`src/rtl/imem_loader.sv`:
```
// imem_loader: parses a framed byte stream (sync, length, big-endian words, XOR checksum)
// into instruction memory writes and holds the core until a frame checks out.
module imem_loader #(
   parameter logic [7:0] SYNC = 8'hA5,
   parameter int         AW   = 9,
   parameter int         DW   = 32
) (
   input  logic          clk,
   input  logic          rst,
   input  logic          in_valid,
   input  logic [7:0]    in_data,
   output logic          in_ready,
   output logic          imem_we,
   output logic [AW-1:0] imem_addr,
   output logic [DW-1:0] imem_wdata,
   output logic          cpu_hold,
   output logic          done,
   output logic          err
);
   typedef enum logic [2:0] {IDLE, LEN0, LEN1, DATA, CSUM} state_t;
   state_t          state_q, state_d;
   logic [AW-1:0]   cnt_q, cnt_d, idx_q, idx_d, addr_q, addr_d;
   logic [1:0]      bcnt_q, bcnt_d;
   logic [DW-9:0]   word_q, word_d;
   logic [7:0]      acc_q, acc_d;
   logic [DW-1:0]   wdata_q, wdata_d;
   logic            ready_q, we_q, we_d, hold_q, hold_d, done_q, done_d, err_q, err_d;
   logic            xfer;
   assign xfer       = in_valid & ready_q;
   assign in_ready   = ready_q;
   assign imem_we    = we_q;
   assign imem_addr  = addr_q;
   assign imem_wdata = wdata_q;
   assign cpu_hold   = hold_q;
   assign done       = done_q;
   assign err        = err_q;
   always_comb begin
      state_d = state_q;
      cnt_d   = cnt_q;
      idx_d   = idx_q;
      bcnt_d  = bcnt_q;
      word_d  = word_q;
      acc_d   = acc_q;
      addr_d  = addr_q;
      wdata_d = wdata_q;
      hold_d  = hold_q;
      err_d   = err_q;
      we_d    = 1'b0;
      done_d  = 1'b0;
      if (xfer) begin
         case (state_q)
            IDLE: if (in_data == SYNC) begin
               state_d = LEN0;
               hold_d  = 1'b1;
               err_d   = 1'b0;
               acc_d   = '0;
               idx_d   = '0;
               bcnt_d  = '0;
            end
            LEN0: begin
               cnt_d[7:0] = in_data;
               state_d    = LEN1;
            end
            LEN1: begin
               cnt_d[8] = in_data[0];
               state_d  = DATA;
            end
            DATA: begin
               acc_d  = acc_q ^ in_data;
               bcnt_d = bcnt_q + 2'd1;
               word_d = {word_q[DW-17:0], in_data};
               if (bcnt_q == 2'd3) begin
                  we_d    = 1'b1;
                  addr_d  = idx_q;
                  wdata_d = {word_q, in_data};
                  idx_d   = idx_q + 1'b1;
                  state_d = (idx_q == cnt_q) ? CSUM : DATA;
               end
            end
            CSUM: begin
               done_d  = (in_data == acc_q);
               err_d   = (in_data != acc_q);
               hold_d  = (in_data != acc_q);
               state_d = IDLE;
            end
            default: state_d = IDLE;
         endcase
      end
   end
   always_ff @(posedge clk) begin
      if (rst) begin
         state_q <= IDLE;
         cnt_q   <= '0;
         idx_q   <= '0;
         bcnt_q  <= '0;
         word_q  <= '0;
         acc_q   <= '0;
         addr_q  <= '0;
         wdata_q <= '0;
         ready_q <= 1'b0;
         we_q    <= 1'b0;
         hold_q  <= 1'b1;
         done_q  <= 1'b0;
         err_q   <= 1'b0;
      end else begin
         state_q <= state_d;
         cnt_q   <= cnt_d;
         idx_q   <= idx_d;
         bcnt_q  <= bcnt_d;
         word_q  <= word_d;
         acc_q   <= acc_d;
         addr_q  <= addr_d;
         wdata_q <= wdata_d;
         ready_q <= 1'b1;
         we_q    <= we_d;
         hold_q  <= hold_d;
         done_q  <= done_d;
         err_q   <= err_d;
      end
   end
endmodule
```
`config.mk`:
```
export PLATFORM = asap7
export DESIGN_NAME = imem_loader
export DESIGN_NICKNAME = d
export VERILOG_FILES = /design/src/rtl/imem_loader.sv
export SDC_FILE = /design/constraint.sdc
export NUM_CORES = 1
export LEC_CHECK = 0
export ABC_AREA = 1
export BUFFER_PORTS_ARGS = -buffer_cell BUFx2_ASAP7_75t_R
export CAP_MARGIN = 20
export CORE_MARGIN = 1.5
export CORE_UTILIZATION = 53
export CORNER = TC
export CTS_CLUSTER_SIZE = 20
export DETAILED_ROUTE_END_ITERATION = 10
export PLACE_DENSITY = 0.83
export SETUP_SLACK_MARGIN = 2.0
export SLEW_MARGIN = 20
export SYNTH_ARGS = -nofsm -noshare
export SYNTH_HDL_FRONTEND = slang
export SYNTH_SLANG_ARGS = --single-unit
export TNS_END_PERCENT = 10
```
`constraint.sdc`:
```
# times in ps, capacitances in fF
create_clock -name clk -period 260 [get_ports clk]
set_input_delay 26 -clock clk [delete_from_list [all_inputs] [get_ports clk]]
set_output_delay 26 -clock clk [all_outputs]
set_load 0.5 [all_outputs]
```
# Word level (Yosys, flattened, before mapping)
# Cells that the tools add are included.
# totals
reg_bits	101
output_inout_bits	46
inputBits	11
# classes
n_bitwise	5
mux	17
add_sub_neg	2
n_eq_ne	11
reduce_logical	13
# ops
cell	count
$mux W9	2
$pmux W9 S2	1
$pmux W8 S2	1
$pmux W3 S4	1
$reduce_and A3 Y1	4
$add A9 B1 Y9 const B	1
$eq A9 B9 Y1	1
$mux W3	3
$eq A8 B8 Y1	1
$eq A8 B8 Y1 const B	1
$mux W8	1
$ne A8 B8 Y1	1
$xor A8 B8 Y8	1
$eq A3 B2 Y1 const B	2
$reduce_and A2 Y1	3
$reduce_or A3 Y1	2
$mux W1	4
$ne A2 B2 Y1 const B	2
$pmux W1 S2	2
$pmux W2 S2	1
$reduce_and A4 Y1	1
$reduce_bool A2 Y1	2
$eq A3 B1 Y1 const B	1
$eq A3 B3 Y1 const B	1
other kinds (6)	8

# Logic depth before layout (Yosys ltp)
# Gate-level depths: netlist of run 1.
# depth
ltp_word	4
mapped_depth	9

# Least setup slack after synthesis of run 1
# Ideal clock, no wire load.
# synth_path
kind	reg2reg
start	register state_q[2]
end	register wdata_q[17] (netlist: imem_wdata[17])
arrival_time_ps	273.3
required_ps	239.3
setup_slack_ps	-34.0
path_buffers	1
period_less_slack_ps	294.0
setup_ps	20.7
path_stages_with_launch	10
cell_sequence	DFFHQNx1 > INVx3 > NOR2x2 > NAND2x2 > NOR2x2 > NAND2x2 > INVx4 > BUFx6f > AO21x1 > AOI21x1
# synth_between
elab_chain_cells	2
# synth_rtl
item	line	rtl
from (decl)	21	state_t state_q, state_d;
from (signal assigned)	106	state_q <= state_d;
$eq A3 B2 Y1	51	case (state_q)
$reduce_and A3 Y1 (no source line)	-	
to (signal assigned)	113	wdata_q <= wdata_d;
to (decl)	26	logic [DW-1:0] wdata_q, wdata_d;
# No other way between the ends.
# A chain may end at the register's enable or synchronous reset.

# Final worst setup path of run 1
# layout_path
start	register state_q[1]
end	register wdata_q[13] (netlist: imem_wdata[13])
# The elaborated chain is that of the path after synthesis.

==> results.md, run 1 <==
- Status: finished, final reports clean
- Core box area: 124 µm²
- Drt wl/cell: 1.77 µm
- Syn. warnings: 1
- Worst path slowest cell: DFFHQNx2
- GP Congestion: 0.531
- Reg clk slew, reported paths: 29 ps
- Pwr Total: 735 µW
- Vias per cell: 6.56
- Post-synthesis compound-gate area fraction: 0.255
- # fillers: 586
- Tmin final: 258 ps
- Setup Total Neg Slack: 0 ps
- Starting Density: 0.540
- Post-synthesis register bit count: 101
- Post-DP HPWL: 894 µm
- Clock buffer depth: 2
- Most used DFF post-synth: DFFHQNx1
- Simple-Gate Fraction of Synth Area: 0.173
- Clock sinks: 101
- Setup CP Type: reg -> reg
- Endpoints failing setup: 0
- Worst Path Arrival: 313 ps
- Netlist cell types: 28
- Largest fanout on the critical path: 11
- Cell family with most CP delay: flip-flops
- Period Utilization, post-route: 0.994
- Total track usage: 0.0725
- Root Buffer: BUFx4
- Buffers added on ports: 56
- H-Tree Depth: 3
- Final Net Count: 616
- Total number of vias: 4534
- Top-area cell type share of the netlist area: 0.438
- WHS: 2.94 ps
- CTS tree: done
- CP Launch Type: register
- Area Growth Syn to Fin: 16.8%
- Clk Latency, worst-skew pair: 67 ps
- Pleak: 83.2 nW
- Main combinational cell family by area after synthesis: compound AO/OA/AOI/OAI gates
- CP peak stage delay: 78 ps
- Peak supply drop: 0.00567 V
- Cell taking the most area after synthesis: DFFHQNx1
- Die ar.: 203 µm²
- Critical Path RT: 315 ps
- XOR/XNOR Fraction of Synth Area: 0.0454
- DRC Markers: 0
- Fmax: 3870 MHz
- Syn Inst Count: 510
- IO Pins: 57
- Num rows: 41
- Worst-Margin Slew: 93.4 ps
- Total gr overflow: 0
- Area of the multi-input gates: 31.9 µm²
- CP bufs+invs: 2
- Area occupied by registers: 29.5 µm²
- Antenna-violating nets left: 0
- Largest cells by area after synthesis: DFFHQNx1 (44%), OA21x2 (9.3%), NAND2x1 (5.7%)
- Pwr dens: 9370 nW/µm²
- RSZ-0062 raised after global routing: true
- Max_cap viols: 0
- Worst Hold Class: in -> reg
- Synthesized cell area: 67.2 µm²
- CP Capture Type: register
- Clock skew: 4.84 ps
- Detailed Route Iter0 Violations: 187
- Ant diodes: 0
- Post-synthesis average cell area: 0.132 µm²
- Adder-Cell Fraction of Synth Area: 0
- Fin util: 0.631
- Number of global-route vias before repair: 4180
- DRT Wirelength: 1.23 mm
- Hold Violations, Final: 0
- Cell Chain, Critical Path: NOR2x2 > NAND2x2 > NOR2x2 > NAND2x2 > BUFx6f > INVx2 > OA21x2 > OA21x2
- Fin. max-slew vios: 0
- Async SR Flop Fraction: 0
- Seq/Total Area, Yosys: 0.438
- Die height: 14.3 µm
- First-pass GRT wire length: 1.99 mm
- Largest net degree at the start of global routing: 31
- Die width: 14.3 µm
- Syn_nets: 521
- 1st-pass router iterations: 3
- CTS buffer count: 9
- Worst rel slew slack: 0.708
- Share of layout cells above drive strength 1: 0.429
## layer usage
layer	track usage	vias to the layer above	wire length (µm)
M4	0.0219	37	123
M7	0	-	0
M1	-	1835	-
M6	0	0	0
M2	0.172	2406	479
M5	0.0224	0	31
M3	0.139	256	592
## through the flow
| step | setup WS (ps) | area [µm²] | instances |
|---|---|---|---|
| 6_report | 1.58 | 78.4 | 691 |
| 5_1_grt | -6.82 | 78.4 | 691 |
| 4_1_cts | -5.87 | 77.1 | 678 |
| 3_5_place_dp | -7.44 | 74.7 | 652 |
| 3_3_place_gp | 1.10 | 74.7 | 652 |
| 2_1_floorplan | -34.0 | 67.2 | 510 |
## registers in the layout, indices dropped and copies added, names as in the netlist
register	flops
imem_wdata	32
word_q	24
cnt_q	9
idx_q	9
imem_addr	9
acc_q	8
state_q	3
bcnt_q	2
cpu_hold	1
done	1
err	1
imem_we	1
in_ready	1
## final timing paths
path / start / endpoint / slack (ps) / cells past startpoint
max reg2reg: state_q[1] / imem_wdata[13] / 2 / 8
max: state_q[1] / imem_wdata[13] / 2 / 8
min: rst / in_ready / 3 / 3
min reg2reg: word_q[22] / imem_wdata[30] / 52 / 1
## report_power, final
| part | switching (mW) | total, mW | internal [mW] |
|---|---|---|---|
| Sequential | 0.000213 | 0.456 | 0.456 |
| Clock | 0.157 | 0.244 | 0.0861 |
| Combinational | 0.0200 | 0.0354 | 0.0153 |
| Total | 0.178 | 0.735 | 0.558 |
## tightest hold or removal path: stages
cell and delay [ps]:
BUFx2 15, BUFx2 18, INVx2 21
## synthesized netlist by cell type, types with 5 or more instances
cell      number
DFFHQNx1     101
INVx1         76
OA21x2        61
NAND2x1       44
AOI21x1       33
NOR2x1        31
AO21x1        26
OA211x2       24
AND3x1        23
BUFx2         16
XNOR2x2       12
OAI21x1       11
AND2x2         7
AO21x2         7
XOR2x2         7
NAND3x1        5
NOR2x2         5
## placed cells by master (no fill, tap or decap), types with 3 or more instances in the layout
cell type  count
DFFHQNx1     100
AND2x2         7
OAI21x1       11
INVx2          4
BUFx4          9
XNOR2x2       12
AO21x2         7
BUFx6f        15
INVx1         74
NAND3x1        5
AO21x1        26
AND3x1        21
BUFx3         27
NOR2x1        30
INVx3          3
XOR2x2         7
OA21x2        61
NOR2x2         6
INVx5          3
AOI21x1       33
BUFx2         67
OA211x2       24
NAND2x1       44
## layout make-up
cell class / count / area share
clock buffers: 11 / 0.0147
clock inverters: 4 / 0.00502
inverters: 80 / 0.0467
multi-input cells: 303 / 0.407
flip-flops and latches: 101 / 0.376
well taps: 82 / 0.0305
repair buffers: 109 / 0.120
repair inverters: 1 / 0.000743
## timing repair
item	CTS	global route
pin swaps	6	4
hold buffers	10	0
setup buffers	1	10
resized for setup	2	8
endpoints found under the setup margin	50	64
hold endpoints to repair	22	0
gates cloned	0	3
## logic make-up (layout without fill, tap and decap cells)
kind of cell,count (synthesis),in the layout
buffers and inverters,106,205
DFF,101,101
xor gates and xnor gates,19,19
and+or+nand+nor,122,122
AOI/OAI and AO/OA,162,162
No activity file was read; power rests on OpenSTA's default activity.
==> run 2, diff against run 1 <==
--- a/config.mk
+++ b/config.mk
@@ -11,10 +11,8 @@
 export CORE_MARGIN = 1.5
 export CORE_UTILIZATION = 53
 export CORNER = TC
-export CTS_CLUSTER_SIZE = 20
 export DETAILED_ROUTE_END_ITERATION = 10
 export PLACE_DENSITY = 0.83
-export SETUP_SLACK_MARGIN = 2.0
 export SLEW_MARGIN = 20
 export SYNTH_ARGS = -nofsm -noshare
 export SYNTH_HDL_FRONTEND = slang
==> constraint.sdc (replaced) <==
# times in ps, capacitances in fF
create_clock -name clk -period 210 [get_ports clk]
set_input_delay 21 -clock clk [delete_from_list [all_inputs] [get_ports clk]]
set_output_delay 21 -clock clk [all_outputs]
set_load 0.5 [all_outputs]
==> run 2 against run 1 <==
  * The run now ends with setup timing unresolved
  * Sequential power is 24% higher
  * First-iteration DRC count is 59% lower
  * Critical path depth stayed put
  * Final cell count is 4.9% higher
  * Total power is 38% higher
  * Flip-flop and latch count stayed put
  * Non-clock buffer count is 33 higher
  * Wire length is 7.9% higher
  * Clock-buffer cell count is 1 higher
  * Via count is 3.6% higher
  * Worst setup slack worse by 50 ps
  * Largest power group unchanged
==> results.md, run 2 (synthesized netlist as in run 1, its figures left out) <==
- Internal power: 790 µW (+42%)
- Period Utilization, post-route: 1.23 (+0.237)
- Tmin final: 258 ps (+0.0486 ps)
- Hold Violations, Final: 0 (unchanged)
- Pwr dens: 12200 nW/µm² (+30%)
- Status: finished with violations
- Reg clk slew, reported paths: 31 ps (+2 ps)
- Final Net Count: 650 (+5.5%)
- Max_cap viols: 0 (unchanged)
- 1st-pass router iterations: 3 (unchanged)
- Hold depth: 4 (+1)
- Commonest non-fill, non-tap cell in the layout: DFFHQNx1
- DRT Wirelength: 1.32 mm (+7.9%)
- Clk pwr share: 0.396 (+0.065)
- Worst Path Arrival: 311 ps (-3 ps)
- Final cell count without fillers: 725 (+4.9%)
- Post-DP HPWL: 953 µm (+6.6%)
- Sw Share: 0.223 (-0.0191)
- Worst Hold Class: in -> reg
- CTS tree: done
- Wire length on M4: 107 µm (-13%)
- Drt wl/cell: 1.82 µm (+2.9%)
- Die ar.: 203 µm² (unchanged)
- IO Pins: 57 (unchanged)
- Post-route setup slack: -48.5 ps (-50.0 ps)
- Share of layout cells above drive strength 1: 0.457 (+0.0287)
- R2r setup slk: -48 ps (-50 ps)
- Total number of vias: 4697 (+3.6%)
- Num rows: 41 (unchanged)
- Setup CP Type: reg -> reg
- Clock sinks: 101 (unchanged)
- GP Congestion: 0.533 (+0.21%)
- Comb power frac: 0.048 (about the same)
- Vias per cell: 6.48 (-1.3%)
- Detailed Route Iter0 Violations: 76 (-59%)
- M2 WL: 505 µm (+5.4%)
- First-pass GRT wire length: 2.15 mm (+8.2%)
- Clk Latency, worst-skew pair: 66 ps (about the same)
- Buffers added on ports: 56 (unchanged)
- Number of global-route vias before repair: 4530 (+8.4%)
- Largest fanout on the critical path: 8 (-3)
- Reg power frac: 0.556 (-0.065)
- Fin util: 0.672 (+0.0416)
- RR Startpoint: state_q[2]
- Worst setup path endpoint: bcnt_q[1]
- Peak supply drop: 0.00802 V (+41%)
- Endpoints failing setup: 98 (+98)
- CP Capture Type: register
- Core box area: 124 µm² (unchanged)
- RR Endpoint: bcnt_q[1]
- Ant diodes: 0 (unchanged)
- Commonest cells after routing, fill and taps aside: DFFHQNx1 (100), INVx1 (75), BUFx2 (65), OA21x2 (61), BUFx3 (53)
- CTS buffer count: 9 (unchanged)
- Clock skew: 4.69 ps (-0.146 ps)
- Pleak: 93.4 nW (+12%)
- Root Buffer: BUFx4
- Placed cells: 689 (+5.7%)
- Largest net degree at the start of global routing: 45 (+45%)
- Total track usage: 0.0790 (+0.00641)
- Area Growth Syn to Fin: 24.5%
- RSZ-0062 raised after global routing: true
- Worst-Margin Slew: 72.1 ps (-21.3 ps)
- Clock buffer depth: 2 (unchanged)
- Design Area, Final: 83.6 µm² (+6.6%)
- Max reg flops: 32 (unchanged)
- Starting Density: 0.540 (unchanged)
- Setup Total Neg Slack: -3822 ps (-3822 ps)
- Post-DP Area: 78.1 µm² (+4.6%)
- M3 wire len: 676 µm (+14%)
- Worst rel slew slack: 0.775 (+0.0667)
- H-Tree Depth: 3 (unchanged)
- CP startpoint: state_q[2]
- DRC Markers: 0 (unchanged)
- CP Launch Type: register
- NetSw: 226 µW (+27%)
- Die width: 14.3 µm (unchanged)
- Fin. max-slew vios: 0 (unchanged)
- Fmax: 3870 MHz (about the same)
- Worst-case reg-to-reg path depth: 8 (unchanged)
- Critical Path RT: 262 ps (-53 ps)
- Total gr overflow: 0 (unchanged)
- Antenna-violating nets left: 0 (unchanged)
- Die height: 14.3 µm (unchanged)
- Violated checks: setup timing
run 2: cell types whose count changed in the layout (fill, tap and decap cells not counted), sizes merged:
| cell | before | now |
|---|---|---|
| BUF | 120 | 154 |
| CKINVDC | 0 | 2 |
| INV | 85 | 82 |
| NAND2 | 46 | 47 |
run 2: worst max-delay path: stages, from the launching register on:
cell and delay, ps:
DFFHQNx1 67, BUFx6f 27, BUFx6f 17, AND3x1 20, BUFx3 23, NOR2x2 16, BUFx3 34, OAI21x1 21
AOI21x1 19
run 2: layer usage:
layer | share of wire | track usage | vias to the layer above
M2 | 0.38 | 0.171 | 2505
M3 | 0.51 | 0.165 | 238
M4 | 0.081 | 0.0230 | 50
M5 | 0.026 | 0.0236 | 0
M7 | 0 | 0 | -
M6 | 0 | 0 | 0
M1 | - | - | 1904
run 2: worst min-delay path by stage:
| stage | start | to | slack (ps) |
|---|---|---|---|
| after floorplan | in_data[0] | imem_wdata[0] | 29 |
| after global placement | imem_wdata[19] | imem_wdata[19] | 53 |
| after detailed placement | imem_wdata[8] | imem_wdata[8] | 53 |
| after CTS | rst | imem_wdata[8] | 4 |
| after global routing | rst | imem_wdata[9] | 3 |
| final | rst | imem_wdata[8] | 4 |
run 2: area by class of cell:
cell class	count	area, µm²
inverters	80	3.66
fillers	570	40.7
well taps	82	2.39
clock inverters	3	0.744
clock buffers	12	2.00
repair buffers	142	13.1
multi-input cells	304	32.2
repair inverters	1	0.0729
flip-flops and latches	101	29.5
run 2: metrics by stage:
| stage | hold slack, ps | worst slack, ps | power (mW) |
|---|---|---|---|
| after floorplan | 29.2 | -84.0 | 0.620 |
| after global placement | 53.1 | -43.6 | 0.635 |
| after CTS | 3.84 | -47.5 | 1.02 |
| after detailed placement | 53.5 | -50.4 | 0.636 |
| after global routing | 3.45 | -55.7 | 1.04 |
| final | 4.39 | -48.5 | 1.02 |
run 2: power by group through the flow:
stage	Sequential [mW]	Clock [mW]	Combinational [mW]
after global placement	0.590	0	0.0450
after detailed placement	0.590	0	0.0457
after global routing	0.565	0.421	0.0510
after CTS	0.565	0.404	0.0487
final	0.565	0.402	0.0488
after floorplan	0.590	0	0.0301
run 2: repair_timing:
action                     in CTS  in global routing
setup buffers                   4                  2
gates resized for setup        15                 11
cloned                          5                  1
pin swaps                      18                 11
hold endpoints to repair       14                  0
setup endpoints to repair      98                 98
hold buffers                    9                  0
==> run 3, diff against run 2 <==
==> constraint.sdc (replaced) <==
# times in ps, capacitances in fF
create_clock -name clk -period 210 [get_ports clk]
set_input_delay 10.5 -clock clk [delete_from_list [all_inputs] [get_ports clk]]
set_output_delay 10.5 -clock clk [all_outputs]
set_load 0.5 [all_outputs]
==> run 3 against run 2 <==
  * The flow still finishes with violations (setup timing)
  * Wire length increased by 1.1%
  * Combinational power grew 5.3%
  * Register-to-register slack gained 3 ps
  * Critical path depth did not move
  * Global-route usage barely moved
  * Critical path type unchanged
  * Critical endpoint is now acc_q[7]
  * Die area did not move
==> results.md, run 3 (synthesized netlist as in run 1, its figures left out) <==
- DRC Markers: 0 (unchanged)
- Num rows: 41 (unchanged)
- Clock buffer depth: 2 (unchanged)
- M2 WL: 522 µm (+3.4%)
- Period Utilization, post-route: 1.22 (-0.0125)
- R2r setup slk: -46 ps (+3 ps)
- Violated checks: setup timing
- # fillers: 571 (+0.18%)
- Max reg flops: 32 (unchanged)
- Hold depth: 4 (unchanged)
- Detailed Route Iter0 Violations: 90 (+18%)
- First-pass GRT wire length: 2.12 mm (-1.3%)
- Final Net Count: 659 (+1.4%)
- RR Endpoint: acc_q[7]
- Setup CP Type: reg -> reg
- Share of layout cells above drive strength 1: 0.481 (+0.0236)
- CTS tree: done
- DRT Wirelength: 1.34 mm (+1.1%)
- Wire length on M4: 109 µm (+1.9%)
- Worst Path Arrival: 312 ps (about the same)
- Die ar.: 203 µm² (unchanged)
- IO Pins: 57 (unchanged)
- Worst-case reg-to-reg path depth: 8 (unchanged)
- Pwr dens: 11600 nW/µm² (-4.6%)
- Largest net degree at the start of global routing: 30 (-33%)
- CP peak stage delay: 65 ps (-3 ps)
- Die width: 14.3 µm (unchanged)
- Post-DP HPWL: 932 µm (-2.2%)
- H-Tree Depth: 3 (unchanged)
- Total track usage: 0.0785 (-0.000421)
- Reg clk slew, reported paths: 32 ps (+2 ps)
- Status: finished with violations
- Fin. max-slew vios: 0 (unchanged)
- Pleak: 94.8 nW (+1.6%)
- Total gr overflow: 0 (unchanged)
- Endpoints failing setup: 98 (unchanged)
- Hold Path Origin: in_data[4]
- Worst-Margin Slew: 68.6 ps (-3.50 ps)
- Cell Chain, Critical Path: BUFx3 > AND3x4 > OAI21x1 > NAND2x1 > NOR2x2 > BUFx6f > NOR2x1 > OA21x2
- Starting Density: 0.540 (unchanged)
- Area of the multi-input gates: 32.6 µm² (+1.2%)
- Drt wl/cell: 1.82 µm (-0.32%)
- Area Growth Syn to Fin: 25.9%
- Clk Latency, worst-skew pair: 68 ps (about the same)
- Hold Path Sink: imem_wdata[4]
- CP Capture Type: register
- Commonest non-fill, non-tap cell in the layout: DFFHQNx1
- Hold Violations, Final: 0 (unchanged)
- Area occupied by registers: 29.5 µm² (about the same)
- Fmax: 3910 MHz (+1.0%)
- Clock sinks: 101 (unchanged)
- Core box area: 124 µm² (unchanged)
- Max_cap viols: 0 (unchanged)
- Pwr Total: 980 µW (-3.5%)
- M3 wire len: 677 µm (+0.15%)
- Ant diodes: 0 (unchanged)
- CTS buffer count: 9 (unchanged)
- Fin util: 0.680 (+0.00774)
- 1st-pass router iterations: 6 (+3)
- Vias per cell: 6.40 (-1.2%)
- RSZ-0062 raised after global routing: true
- Peak supply drop: 0.00857 V (+6.9%)
- Worst path slowest cell: DFFHQNx1
- Post-route setup slack: -45.8 ps (+2.63 ps)
- Critical Path RT: 266 ps (+4 ps)
- CP Launch Type: register
- Pre-CTS setup slack: -51.1 ps (-0.721 ps)
- Root Buffer: BUFx4
- Die height: 14.3 µm (unchanged)
- Clock skew: 4.96 ps (+0.268 ps)
- RR Startpoint: state_q[1]
- Commonest cells after routing, fill and taps aside: DFFHQNx1 (101), BUFx2 (71), INVx1 (70), OA21x2 (61), BUFx3 (54)
- GP Congestion: 0.536 (+0.56%)
- Largest fanout on the critical path: 4 (-4)
- Worst Hold Class: in -> reg
- WHS: 2.87 ps (-1.52 ps)
- Tmin final: 256 ps (-2.63 ps)
- Total number of vias: 4707 (+0.21%)
- Buffers added on ports: 56 (unchanged)
- Number of global-route vias before repair: 4430 (-2.2%)
- Antenna-violating nets left: 0 (unchanged)
- Worst rel slew slack: 0.786 (+0.0109)
==> run 3: changes by cell type in the layout (fill, tap and decap cells not counted), moves of 2 or more <==
cell,previous run,this run
BUFx2,65,71
BUFx4f,0,2
BUFx6f,22,25
INVx1,75,70
INVx2,2,8
INVx6,0,2
NAND2x1,43,40
NAND2x2,4,6
==> run 3: layer usage <==
metal,vias up,track usage,part of all wire
M2,2517,0.174,0.39
M5,0,0.0234,0.020
M6,0,0,0
M3,236,0.163,0.51
M7,-,0,0
M1,1921,-,-
M4,33,0.0205,0.082
==> run 3: through the flow <==
step | TNS (ps) | area (µm²) | cells
floorplan | -6414 | 67.2 | 510
global placement | -3297 | 78.1 | 687
detailed placement | -3648 | 78.1 | 687
CTS | -3352 | 83.6 | 729
global route | -4151 | 84.6 | 735
finish | -3540 | 84.6 | 735
==> run 3: area by class of cell <==
type / count / area share
multi-input combinational: 303 / 0.385
sequential: 101 / 0.348
timing repair buffer: 152 / 0.165
inverter: 80 / 0.0438
tap: 82 / 0.0283
clock buffer: 11 / 0.0174
clock inverter: 5 / 0.0115
timing repair inverter: 1 / 0.00103
==> run 3: where the power goes <==
part / total [mW] / switching, mW / internal, mW
registers: 0.565 / 0.000251 / 0.564
logic: 0.0514 / 0.0267 / 0.0247
clock network: 0.364 / 0.213 / 0.151
total: 0.980 / 0.240 / 0.740
==> run 3: worst max path at each step <==
| stage | startpoint | to |
|---|---|---|
| final | state_q[1] | acc_q[7] |
| after detailed placement | state_q[2] | imem_addr[5] |
| after floorplan | state_q[2] | imem_wdata[17] |
| after global routing | state_q[1] | acc_q[1] |
| after global placement | state_q[2] | imem_addr[5] |
| after CTS | state_q[2] | acc_q[5] |
==> run 3: repair_timing <==
item	4_1_cts	5_1_grt
pin swaps	20	14
cloned	3	1
endpoints found under the setup margin	98	99
endpoints found under the hold margin	30	1
hold buffers	13	1
setup buffers	10	4
gates resized for setup	23	9
==> run 3: worst max-delay path, delay by kind of cell (launching register included) <==
kind,cells,cell delay (ps)
simple gates,4,86
flops,1,65
buf+inv,2,50
compound gates,2,42
